**config.mk**
```make
export PLATFORM = asap7
export DESIGN_NAME = spike_shift_pipe
export DESIGN_NICKNAME = d
export VERILOG_FILES = /design/src/rtl/spike_shift_pkg.sv /design/src/rtl/spike_shift_core.sv /design/src/rtl/spike_shift_pipe.sv
export SDC_FILE = /design/constraint.sdc
export NUM_CORES = 1
export LEC_CHECK = 0
export BUFFER_PORTS_ARGS = -buffer_cell BUFx3_ASAP7_75t_R
export CAP_MARGIN = 15
export CORE_MARGIN = 3
export CORE_UTILIZATION = 55
export CORNER = TC
export DETAILED_ROUTE_END_ITERATION = 7
export GPL_ROUTABILITY_DRIVEN = 0
export PLACE_DENSITY = 0.79
export SLEW_MARGIN = 20
export SYNTH_ARGS = -nofsm -noshare
export SYNTH_HDL_FRONTEND = slang
export SYNTH_SLANG_ARGS = --single-unit
```
**constraint.sdc**
```tcl
# times in ps, capacitances in fF
create_clock -name clk -period 700 [get_ports clk]
set_clock_uncertainty 20 [all_clocks]
set_input_delay 105 -clock clk [delete_from_list [all_inputs] [get_ports clk]]
set_output_delay 105 -clock clk [all_outputs]
set_load 0.5 [all_outputs]
```
**src/rtl/spike_shift_pkg.sv**
```systemverilog
// Shared shift-code helpers for the spike shift pipeline: code width, signed shift type, code decode.
package spike_shift_pkg;

  typedef logic signed [7:0] shift_t;

  function automatic int shift_code_w(input int mag);
    return $clog2(2 * mag + 1);
  endfunction

  // Offset-binary code: code == mag means no shift.
  function automatic shift_t code_to_shift(input int code, input int mag);
    return shift_t'(code - mag);
  endfunction

endpackage

```
**src/rtl/spike_shift_core.sv**
```systemverilog
// Combinational single-channel spike shift from a one-hot shift select; an all-zero select marks an illegal code.
module spike_shift_core
  import spike_shift_pkg::*;
#(
  parameter int LEN = 8,
  parameter int MAX_SHIFT_MAG = 2,
  localparam int NS = 2 * MAX_SHIFT_MAG + 1
) (
  input  logic [NS-1:0]  shift_oh,
  input  logic           wrap,
  input  logic [LEN-1:0] spikes_in,
  output logic [LEN-1:0] spikes_out,
  output logic           drop,
  output logic           err
);

  localparam int IW = (LEN > 1) ? $clog2(LEN) : 1;

  int            dst;
  logic [IW-1:0] idx;

  // Each input bit is scattered to its destination; bits landing outside the window are drops.
  always_comb begin
    spikes_out = '0;
    drop       = 1'b0;
    dst        = 0;
    idx        = '0;
    for (int k = 0; k < NS; k++) begin
      if (shift_oh[k]) begin
        for (int i = 0; i < LEN; i++) begin
          dst = i + int'(code_to_shift(k, MAX_SHIFT_MAG));
          if (wrap) dst = ((dst % LEN) + LEN) % LEN;
          idx = IW'(dst);
          if (dst >= 0 && dst < LEN) spikes_out[idx] = spikes_out[idx] | spikes_in[i];
          else                       drop = drop | spikes_in[i];
        end
      end
    end
  end

  assign err = ~|shift_oh;

endmodule

```
**src/rtl/spike_shift_pipe.sv**
```systemverilog
// Two-stage valid/ready pipe shifting NCH spike windows; latency 2, one beat per cycle, stalls hold output.
// Defining SPIKE_SHIFT_DROP_CNT_EN adds a saturating 16-bit drop_cnt of dropped spike bits.
module spike_shift_pipe
  import spike_shift_pkg::*;
#(
  parameter int LEN = 8,
  parameter int NCH = 4,
  parameter int MAX_SHIFT_MAG = 2,
  localparam int SW = shift_code_w(MAX_SHIFT_MAG)
) (
  input  logic               clk,
  input  logic               rst,
  input  logic               in_valid,
  output logic               in_ready,
  input  logic [NCH*LEN-1:0] in_spikes,
  input  logic [NCH*SW-1:0]  in_shift,
  input  logic               in_wrap,
  output logic               out_valid,
  input  logic               out_ready,
  output logic [NCH*LEN-1:0] out_spikes,
  output logic [NCH-1:0]     out_drop,
  output logic [NCH-1:0]     out_err
`ifdef SPIKE_SHIFT_DROP_CNT_EN
  ,
  output logic [15:0]        drop_cnt
`endif
);

  localparam int NS = 2 * MAX_SHIFT_MAG + 1;

  logic               s1_valid_q, s1_valid_d;
  logic [NCH*LEN-1:0] s1_spikes_q, s1_spikes_d;
  logic [NCH*NS-1:0]  s1_oh_q, s1_oh_d;
  logic               s1_wrap_q, s1_wrap_d;
  logic               s2_valid_q, s2_valid_d;
  logic [NCH*LEN-1:0] s2_spikes_q, s2_spikes_d;
  logic [NCH-1:0]     s2_drop_q, s2_drop_d;
  logic [NCH-1:0]     s2_err_q, s2_err_d;

  logic [NCH*NS-1:0]  in_oh;
  logic [NCH*LEN-1:0] core_spikes;
  logic [NCH-1:0]     core_drop;
  logic [NCH-1:0]     core_err;
  logic               s2_load, s1_advance, in_fire;

  assign s2_load    = !s2_valid_q || out_ready;
  assign s1_advance = s1_valid_q && s2_load;
  assign in_ready   = !s1_valid_q || s1_advance;
  assign in_fire    = in_valid && in_ready;

  // Codes above 2*MAX_SHIFT_MAG decode to an all-zero select.
  always_comb begin
    in_oh = '0;
    for (int c = 0; c < NCH; c++)
      for (int k = 0; k < NS; k++)
        in_oh[c*NS+k] = (in_shift[c*SW +: SW] == SW'(k));
  end

  for (genvar c = 0; c < NCH; c++) begin : g_ch
    spike_shift_core #(
      .LEN          (LEN),
      .MAX_SHIFT_MAG(MAX_SHIFT_MAG)
    ) u_core (
      .shift_oh  (s1_oh_q[c*NS +: NS]),
      .wrap      (s1_wrap_q),
      .spikes_in (s1_spikes_q[c*LEN +: LEN]),
      .spikes_out(core_spikes[c*LEN +: LEN]),
      .drop      (core_drop[c]),
      .err       (core_err[c])
    );
  end

  always_comb begin
    s1_valid_d  = in_ready ? in_valid : s1_valid_q;
    s1_spikes_d = s1_spikes_q;
    s1_oh_d     = s1_oh_q;
    s1_wrap_d   = s1_wrap_q;
    if (in_fire) begin
      s1_spikes_d = in_spikes;
      s1_oh_d     = in_oh;
      s1_wrap_d   = in_wrap;
    end
    s2_valid_d  = s2_load ? s1_valid_q : s2_valid_q;
    s2_spikes_d = s2_spikes_q;
    s2_drop_d   = s2_drop_q;
    s2_err_d    = s2_err_q;
    if (s1_advance) begin
      s2_spikes_d = core_spikes;
      s2_drop_d   = core_drop;
      s2_err_d    = core_err;
    end
  end

  always_ff @(posedge clk) begin
    if (rst) begin
      s1_valid_q  <= 1'b0;
      s1_spikes_q <= '0;
      s1_oh_q     <= '0;
      s1_wrap_q   <= 1'b0;
      s2_valid_q  <= 1'b0;
      s2_spikes_q <= '0;
      s2_drop_q   <= '0;
      s2_err_q    <= '0;
    end else begin
      s1_valid_q  <= s1_valid_d;
      s1_spikes_q <= s1_spikes_d;
      s1_oh_q     <= s1_oh_d;
      s1_wrap_q   <= s1_wrap_d;
      s2_valid_q  <= s2_valid_d;
      s2_spikes_q <= s2_spikes_d;
      s2_drop_q   <= s2_drop_d;
      s2_err_q    <= s2_err_d;
    end
  end

  assign out_valid  = s2_valid_q;
  assign out_spikes = s2_spikes_q;
  assign out_drop   = s2_drop_q;
  assign out_err    = s2_err_q;

`ifdef SPIKE_SHIFT_DROP_CNT_EN
  logic [15:0] s2_dbits_q, s2_dbits_d;
  logic [15:0] drop_cnt_q, drop_cnt_d;
  logic [15:0] core_dbits;
  logic [16:0] cnt_sum;

  // A truncating shift is injective, so lost bits = input popcount minus output popcount.
  always_comb begin
    core_dbits = '0;
    for (int c = 0; c < NCH; c++)
      if (core_drop[c])
        core_dbits = core_dbits + 16'($countones(s1_spikes_q[c*LEN +: LEN])
                                    - $countones(core_spikes[c*LEN +: LEN]));
    s2_dbits_d = s1_advance ? core_dbits : s2_dbits_q;
    cnt_sum    = {1'b0, drop_cnt_q} + {1'b0, s2_dbits_q};
    drop_cnt_d = drop_cnt_q;
    if (s2_valid_q && out_ready) drop_cnt_d = cnt_sum[16] ? 16'hFFFF : cnt_sum[15:0];
  end

  always_ff @(posedge clk) begin
    if (rst) begin
      s2_dbits_q <= '0;
      drop_cnt_q <= '0;
    end else begin
      s2_dbits_q <= s2_dbits_d;
      drop_cnt_q <= drop_cnt_d;
    end
  end

  assign drop_cnt = drop_cnt_q;
`endif

endmodule

```
==> results of run 1 <==
stage by stage:
step                setup slack, ps  cells  hold WS [ps]  util, %
finish                          292    697          37.0     63.1
global route                    278    697          34.9     63.1
CTS                             299    697          35.5     63.1
detailed placement              264    681          38.5     61.3
global placement                270    681          38.4     61.3
floorplan                       422    559          36.6        -
worst min-delay path: stages:
cell     delay (ps)
BUFx3            17
INVx1             9
AOI21x1          10
cells by family after synthesis:
family                 share of synthesized area [%]
AO/OA/AOI/OAI                                   34.1
buffers and inverters                           11.2
flip-flops                                      37.3
AND/OR/NAND/NOR                                 17.3
layer usage:
metal	vias up	share of wire [%]	GRT usage, %	wire, µm
M3	336	45	11.7	743
M7	-	0	0	0
M4	68	11	2.79	188
M1	2128	-	-	-
M2	2862	38	13.5	620
M5	2	5.9	2.85	98
M6	0	0	0	0
state kept, by name, indices dropped and copies added (netlist names):
| signal | count |
|---|---|
| out_valid | 1 |
| s1_wrap_q | 1 |
| out_spikes | 32 |
| s1_valid_q | 1 |
| out_drop | 4 |
| s1_spikes_q | 32 |
| s1_oh_q | 20 |
| out_err | 4 |
path summary, 6_finish.rpt:
| kind | from | endpoint | slack (ps) | depth (start not counted) |
|---|---|---|---|---|
| worst max-delay path | s1_valid_q | out_spikes[23] | 292 | 4 |
| worst min-delay path | in_valid | s1_valid_q | 37 | 3 |
| worst max register to register | s1_valid_q | out_spikes[23] | 292 | 4 |
| worst min register to register | out_spikes[19] | out_spikes[19] | 38 | 1 |
final cells by class:
cell class,instances,area [µm²]
fill,683,48.3
inverter,89,3.92
timing repair buffer,92,8.05
clock buffer,14,2.27
clock inverter,2,0.146
multi-input combinational,321,38.2
tap,84,2.45
sequential,95,27.7
cell usage in the layout (no fill, tap or decap):
cell type	instances
BUFx2	1
AND5x1	11
OR3x1	12
NAND2x2	1
OAI21x1	8
AO21x1	12
AOI211x1	24
OR2x4	5
OR2x2	35
BUFx4	9
BUFx24	2
OA21x2	25
BUFx10	2
OA222x2	24
AND4x1	20
OAI22x1	4
AOI21x1	1
INVx1	87
OA31x2	1
NAND2x1	1
NOR2x1	25
OA22x2	42
BUFx3	92
INVx2	2
OR4x2	1
AND3x1	10
AND2x2	3
INVx3	2
OA211x2	46
AND4x2	10
DFFHQNx1	95
power by group:
group	switching (µW)	total, µW	internal [µW]
registers	13.2	184	171
logic	23.2	54.7	31.5
clock network	55.4	121	66.0
==> run_results.csv, run 1 <==
group,metric,value,unit
logic_synthesis,yosysTopAreaCellShare,37.3,%
clocking,clk_latency,67,ps
drt,routed_wl,1.65,mm
sta,fin_tns_setup,0,ps
logic_synthesis,synth_area,74.2,µm²
drt,avgViaCountPerCell,7.74,
worst_hold_path,hp-class,"in2reg",
drt,ant_nets,0,
cells_and_area,stdcell_area,82.7,µm²
logic_synthesis,syn_area_per_cell,0.133,µm²
sta,fin_crit_sh,58.3,%
grt,first_global_vias,4905,
logic_synthesis,seq_area_frac_synth,37.3,%
clocking,ctsHoldBuffers,0,
critical_path,path_max_fanout,36,
logic_synthesis,ys_ff_latch,95,
die,die_x,17.6,µm
clocking,cts_resized,0,
critical_path,crit_buf_inv,2,
clocking,cts_buffers,9,
drt,drt_iter0_drc,144,
die,start_util,56.7,%
sta,rsz0062_at_grt,"false",
sta,finalHoldViolCount,0,
drt,drt_pass1_iterations,3,
sta,max-slew-margin-rel,31.1,%
sta,fmax,2450,MHz
drt,drc,0,
logic_synthesis,synth_common_cells,"DFFHQNx1, INVx1, OA211x2",
critical_path,worstPathCellList,"INVx2 -> NAND2x1 -> BUFx3 -> OA211x2",
clocking,cts.clk_slew.worst_paths,29,ps
critical_path,slowest_delay,108,ps
clocking,cts_tree,"built",
logic_synthesis,yosys_warnings,1,
die,core-area,131,µm²
critical_path,critPathSlowestCell,"NAND2x1",
placement,portBuffers,90,
sta,finalCriticalPeriod,408,ps
cells_and_area,drive_above_1_share,49.4,%
clocking,postCtsSetupBuffers,0,
clocking,cts_sinks,95,
sta,slew_violations,0,
logic_synthesis,synth_area_leader_cell,"DFFHQNx1",
power_and_ir_drop,finalPower,360,µW
clocking,htree_num_levels,3,
grt,grt_pass1_wl,2.52,mm
cells_and_area,finalNetCount,657,
critical_path,cp-end-kind,"flip-flop",
die,dieArea,310,µm²
power_and_ir_drop,peakVddDrop,1.56,mV
critical_path,cp.required,734,ps
logic_synthesis,synth_flop_cell,"DFFHQNx1",
clocking,cts_root_buf,"BUFx4",
drt,num_vias,5396,
cells_and_area,diodes,0,
grt,grt-ovfl-total,0,
critical_path,worst_setup_path_start_kind,"flip-flop",
power_and_ir_drop,p_leak,0.0750,µW
logic_synthesis,yosys-top-cells-area,"DFFHQNx1, OA22x2, OA211x2",
grt,grt_usage,6.31,%
sta,setup_violations,0,
sta,worst_pin_slew,221,ps
critical_path,path_delay_family,"buffers and inverters",
cells_and_area,area_growth_syn_to_layout,11.4,%
logic_synthesis,synth_most_common_cell,"DFFHQNx1",
logic_synthesis,yosysUniqueCellTypes,28,
die,ios,91,
critical_path,arrival,442,ps
placement,place_area,80.3,µm²
die,rows,42,
logic_synthesis,synthArstFlopShare,0,%
run_status,status,"completed",
critical_path,crit_type,"reg2reg",
clocking,clk_path_buf_depth,2,
drt,wl_per_cell,2.37,µm
power_and_ir_drop,power_density,4350,nW/µm²
grt,grt_max_degree,67,
placement,dp_hpwl,1.18,mm
logic_synthesis,syn-num-nets,608,
job,drv_cap,0,
die,die_h,17.6,µm
logic_synthesis,netlist_instances,559,
No activity file was read; power rests on OpenSTA's default activity.
==> run 2, diff against run 1 <==
==> constraint.sdc (replaced) <==
# times in ps, capacitances in fF
create_clock -name clk -period 410 [get_ports clk]
set_clock_uncertainty 20 [all_clocks]
set_input_delay 61.5 -clock clk [delete_from_list [all_inputs] [get_ports clk]]
set_output_delay 61.5 -clock clk [all_outputs]
set_load 0.5 [all_outputs]
==> run 2 against run 1 <==
  * Via count grew 4.3%
  * Fmax increased by 31%
  * Final cell count increased by 4.0%
  * Critical path depth unchanged
  * Largest power group unchanged
  * Setup slack got worse by 190 ps
  * Sequential share of layout area decreased by 0.64 points
  * Clock-buffer cell count is 1 higher
  * Hold slack worse by 34 ps
  * Die area unchanged
==> run_results.csv, run 2 (synthesis results as in run 1) <==
group,metric,value,unit
sta,finalCriticalPeriod,312,ps
drt,avgViaCountPerCell,7.76,
sta,worst_pin_slew,207,ps
die,ios,91,
critical_path,path_delay_family,"compound AO/OA/AOI/OAI gates",
drt,wl_per_cell,2.39,µm
critical_path,crit_buf_inv,1,
worst_hold_path,hp-class,"in2reg",
clocking,cts_root_buf,"BUFx4",
die,core-area,131,µm²
sta,setup_violations,0,
sta,rsz0062_at_grt,"false",
run_status,status,"completed",
critical_path,reg2reg_depth,4,
cells_and_area,drive_above_1_share,51.6,%
critical_path,worstPathCellList,"OA31x2 -> BUFx6f -> OR2x4 -> OA211x2",
cells_and_area,layout_common_cells,"BUFx3, DFFHQNx1, INVx1, OA211x2, OA22x2",
placement,place_ws,63.9,ps
grt,grt_usage,6.52,%
critical_path,path_max_fanout,38,
drt,drt_iter0_drc,181,
clocking,cts.clk_slew.worst_paths,26,ps
worst_hold_path,hold_path_depth,2,
die,dieArea,310,µm²
sta,fin_crit_sh,76.2,%
cells_and_area,area_growth_syn_to_layout,13.6,%
sta,fin_tns_setup,0,ps
clocking,clk_path_buf_depth,2,
critical_path,worst_setup_path_start_kind,"flip-flop",
clocking,cts_buffers,9,
grt,grt-ovfl-total,0,
die,die_x,17.6,µm
critical_path,cp.required,445,ps
clocking,cts_sinks,95,
power_and_ir_drop,peakVddDrop,2.99,mV
grt,first_global_vias,4999,
critical_path,crit_type,"reg2reg",
critical_path,arrival,347,ps
critical_path,critPathSlowestCell,"DFFHQNx1",
sta,fmax,3200,MHz
critical_path,cp-end-kind,"flip-flop",
power_and_ir_drop,p_leak,0.0763,µW
die,rows,42,
drt,drt_pass1_iterations,4,
drt,ant_nets,0,
cells_and_area,finalNetCount,685,
cells_and_area,diodes,0,
placement,dp_hpwl,1.22,mm
sta,max-slew-margin-rel,35.5,%
clocking,cts_resized,0,
placement,portBuffers,90,
job,drv_cap,0,
sta,finalHoldViolCount,0,
grt,grt_max_degree,67,
drt,routed_wl,1.73,mm
clocking,clk_latency,66,ps
sta,fin_ws,97.5,ps
critical_path,cp.depth,4,
die,start_util,56.7,%
power_and_ir_drop,power_density,6910,nW/µm²
drt,drc,0,
sta,slew_violations,0,
clocking,cts_tree,"built",
drt,num_vias,5627,
die,die_h,17.6,µm
cells_and_area,finalNonFillerCells,725,
grt,grt_pass1_wl,2.62,mm
placement,dp.cells,685,
clocking,htree_num_levels,3,
critical_path,slowest_delay,83,ps
-- run 2: cell count changes in the layout (fill, tap and decap cells not counted), sizes merged --
cell / previous run / this run
BUF: 106 / 135
INV: 91 / 90
-- run 2: area by class of cell --
type	count	area [µm²]
Fill cell	688	46.7
Multi-Input combinational cell	321	38.2
Timing Repair Buffer	120	10.2
Clock inverter	1	0.0729
Inverter	89	3.92
Clock buffer	15	1.79
Tap cell	84	2.45
Sequential cell	95	27.7
-- run 2: stage by stage --
stage | cell area [µm²] | util [%] | power (µW) | hold WS, ps
2_1_floorplan | 74.2 | - | 391 | 36.6
3_3_place_gp | 80.7 | 61.6 | 418 | 38.3
3_5_place_dp | 80.7 | 61.6 | 420 | 38.2
4_1_cts | 82.7 | 63.1 | 580 | 0.848
5_1_grt | 84.3 | 64.4 | 597 | 0.0358
6_report | 84.3 | 64.4 | 583 | 2.93
-- run 2: path summary, 6_finish.rpt --
path / start / end / slack, ps
max: s1_valid_q / s1_spikes_q[31] / 98
min reg2reg: out_spikes[26] / out_spikes[26] / 38
max reg2reg: s1_valid_q / s1_spikes_q[31] / 98
min: in_spikes[5] / s1_spikes_q[5] / 3
-- run 2: where the power goes --
| part | internal (µW) | switching (µW) |
|---|---|---|
| combinational | 57.3 | 42.2 |
| clock | 80.3 | 89.8 |
| sequential | 291 | 21.8 |
-- run 2: metal layers --
layer	wire length, µm	share of wire [%]	vias up	global-route usage (%)
M1	-	-	2184	-
M2	612	35	2984	13.9
M3	769	44	387	12.1
M4	235	14	72	3.25
M5	112	6.5	0	2.62
M6	0	0	0	0
M7	0	0	-	0
-- run 2: timing repair --
action	CTS	global route
endpoints found under the setup margin	0	0
hold endpoints to repair	1	23
hold buffers	1	23
setup buffers	0	0
==> run 3, diff against run 2 <==
--- a/config.mk
+++ b/config.mk
@@ -5,6 +5,7 @@
 export SDC_FILE = /design/constraint.sdc
 export NUM_CORES = 1
 export LEC_CHECK = 0
+export ABC_AREA = 1
 export BUFFER_PORTS_ARGS = -buffer_cell BUFx3_ASAP7_75t_R
 export CAP_MARGIN = 15
 export CORE_MARGIN = 3
@@ -12,7 +13,7 @@
 export CORNER = TC
 export DETAILED_ROUTE_END_ITERATION = 7
 export GPL_ROUTABILITY_DRIVEN = 0
-export PLACE_DENSITY = 0.79
+export PLACE_DENSITY = 0.78
 export SLEW_MARGIN = 20
 export SYNTH_ARGS = -nofsm -noshare
 export SYNTH_HDL_FRONTEND = slang
==> constraint.sdc (replaced) <==
# times in ps, capacitances in fF
create_clock -name clk -period 290 [get_ports clk]
set_clock_uncertainty 20 [all_clocks]
set_input_delay 43.5 -clock clk [delete_from_list [all_inputs] [get_ports clk]]
set_output_delay 43.5 -clock clk [all_outputs]
set_load 0.5 [all_outputs]
==> run 3 against run 2 <==
  * Final area is 17% higher
  * Combinational power is 69% higher
  * Clock power is 30% higher
  * Largest power group unchanged
==> run_results.csv, run 3 <==
group,metric,value,unit
run_status,status,"completed",
logic_synthesis,syn_area_per_cell,0.119,µm²
sta,worst_pin_slew,95.8,ps
drt,drt_iter0_drc,162,
critical_path,crit_start,"out_valid",
cells_and_area,diodes,0,
drt,num_vias,6412,
sta,setup_violations,0,
sta,rsz0062_at_grt,"true",
critical_path,path_delay_family,"flip-flops",
sta,fin_crit_sh,98.1,%
grt,grt_pass1_wl,2.85,mm
logic_synthesis,synthAdderAreaFrac,0,%
critical_path,worst_setup_path_start_kind,"flip-flop",
sta,fmax,3520,MHz
logic_synthesis,yosys.area_share.xor_xnor,0,%
logic_synthesis,synth_comb_area_leader,"compound AO/OA/AOI/OAI gates",
clocking,cts_buffers,9,
clocking,clk_latency,67,ps
sta,slew_violations,0,
critical_path,r2r_start,"out_valid",
die,ios,91,
cells_and_area,drive_above_1_share,28.0,%
clocking,cts_tree,"built",
logic_synthesis,yosys_warnings,1,
die,die_h,18.2,µm
logic_synthesis,ys_ff_latch,95,
logic_synthesis,synth_most_common_cell,"INVx1",
logic_synthesis,yosysUniqueCellTypes,25,
cells_and_area,layout_commonest_cell,"INVx1",
die,start_util,56.9,%
power_and_ir_drop,finalPower,818,µW
grt,first_global_vias,5963,
grt,grt-ovfl-total,0,
die,core-area,144,µm²
die,die_x,18.2,µm
critical_path,regToRegEndpoint,"s1_spikes_q[11]",
drt,drc,0,
critical_path,slowest_delay,67,ps
sta,max-slew-margin-rel,70.1,%
critical_path,reg2reg_depth,7,
critical_path,reg2reg_slack,26,ps
logic_synthesis,netlist_instances,690,
drt,wl_per_cell,1.96,µm
grt,grt_usage,6.59,%
logic_synthesis,yosysTopAreaCellShare,33.7,%
cells_and_area,layout_common_cells,"INVx1, AOI21x1, AO21x1, DFFHQNx1, BUFx3",
logic_synthesis,syn-num-nets,739,
clocking,cts_root_buf,"BUFx4",
logic_synthesis,synth_area,82.2,µm²
critical_path,worstPathCellList,"NOR2x2 -> NAND2x2 -> BUFx16f -> BUFx6f",
sta,finalHoldViolCount,0,
cells_and_area,finalNetCount,902,
critical_path,worstSetupEndpoint,"in_ready",
clocking,cts_sinks,95,
sta,fin_tns_setup,0,ps
cells_and_area,finalNonFillerCells,946,
critical_path,arrival,221,ps
die,rows,44,
critical_path,crit_type,"reg2out",
job,drv_cap,0,
power_and_ir_drop,power_density,8270,nW/µm²
worst_hold_path,hp-class,"in2reg",
drt,drt_pass1_iterations,4,
sta,finalCriticalPeriod,284,ps
placement,dp.cells,837,
logic_synthesis,synth-simple-area-share,16.9,%
drt,routed_wl,1.86,mm
grt,grt_max_degree,54,
critical_path,cp.depth,4,
logic_synthesis,synth_area_leader_cell,"DFFHQNx1",
critical_path,cp-end-kind,"output port",
power_and_ir_drop,p_leak,0.0869,µW
critical_path,critPathSlowestCell,"DFFHQNx1",
placement,dp_hpwl,1.31,mm
placement,portBuffers,90,
critical_path,crit_buf_inv,2,
critical_path,cp.required,227,ps
drt,ant_nets,0,
logic_synthesis,yosys-top-cells-area,"DFFHQNx1, AOI21x1, AO21x1",
power_and_ir_drop,peakVddDrop,3.03,mV
clocking,cts.clk_slew.worst_paths,27,ps
drt,avgViaCountPerCell,6.78,
critical_path,path_max_fanout,14,
logic_synthesis,synth_common_cells,"INVx1, AOI21x1, AO21x1, DFFHQNx1, NAND2x1",
clocking,clk_path_buf_depth,2,
logic_synthesis,synth_compound_area_share,38.3,%
logic_synthesis,synthArstFlopShare,0,%
logic_synthesis,synth_flop_cell,"DFFHQNx1",
logic_synthesis,seq_area_frac_synth,33.7,%
clocking,htree_num_levels,3,
cells_and_area,area_growth_syn_to_layout,20.3,%
die,dieArea,332,µm²
run 3: stage by stage:
stage	setup slack [ps]	hold WS [ps]	cell area [µm²]	util (%)
global placement	41.0	46.0	89.9	62.3
floorplan	71.4	32.7	82.2	-
CTS	2.59	1.61	98.4	68.2
global route	-4.02	4.69	98.9	68.5
finish	5.54	8.92	98.9	68.5
detailed placement	38.4	45.8	89.9	62.3
run 3: power by group:
part           internal [µW]  total (µW)  switching (µW)  leakage [µW]
sequential               410         428            18.5        0.0212
combinational           82.4         168            85.9        0.0637
clock                   92.5         221             129       0.00194
run 3: worst reg2reg max path, stage by stage (launching register included):
cell	delay (ps)
DFFHQNx1	67
NOR2x2	19
NAND2x2	22
BUFx3	27
AND2x6	44
NAND2x1	18
AOI21x1	14
BUFx2	21
run 3: worst min-delay path by stage:
stage / slack [ps] / end / depth (start not counted) / startpoint
floorplan: 33 / s1_spikes_q[0] / 2 / in_spikes[0]
global placement: 46 / out_spikes[19] / 2 / out_spikes[19]
detailed placement: 46 / out_spikes[3] / 2 / out_spikes[3]
CTS: 2 / out_spikes[22] / 3 / rst
global route: 5 / out_valid / 4 / out_ready
finish: 9 / out_valid / 4 / out_ready
run 3: final cells by class:
type                            count  area (µm²)
Clock buffer                       14        1.50
Clock inverter                      2       0.146
Fill cell                         754        45.5
Inverter                          115        5.07
Multi-Input combinational cell    440        45.5
Sequential cell                    95        27.7
Tap cell                           88        2.57
Timing Repair Buffer              192        16.3
run 3: timing repair:
| item | CTS | global route |
|---|---|---|
| setup buffers | 2 | 0 |
| gates resized for setup | 3 | 2 |
| gates cloned | 1 | 2 |
| endpoints found under the setup margin | 1 | 4 |
| hold buffers | 87 | 1 |
| endpoints found under the hold margin | 51 | 1 |
| pin swaps | 1 | 2 |
run 3: routing by layer:
layer  routed length (µm)  up-vias  GRT usage [%]
M7                      0        -              0
M6                      0        0              0
M5                     97        0           2.38
M4                    189       80           2.50
M3                    938      310           14.1
M2                    631     3396           12.9
M1                      -     2626              -
run 3: cells by family (layout without fill, tap and decap cells):
| family | count (synthesis) | count (layout) |
|---|---|---|
| buffers and inverters | 156 | 323 |
| AOI/OAI and AO/OA | 284 | 284 |
| DFF | 95 | 95 |
| and+or+nand+nor | 155 | 156 |
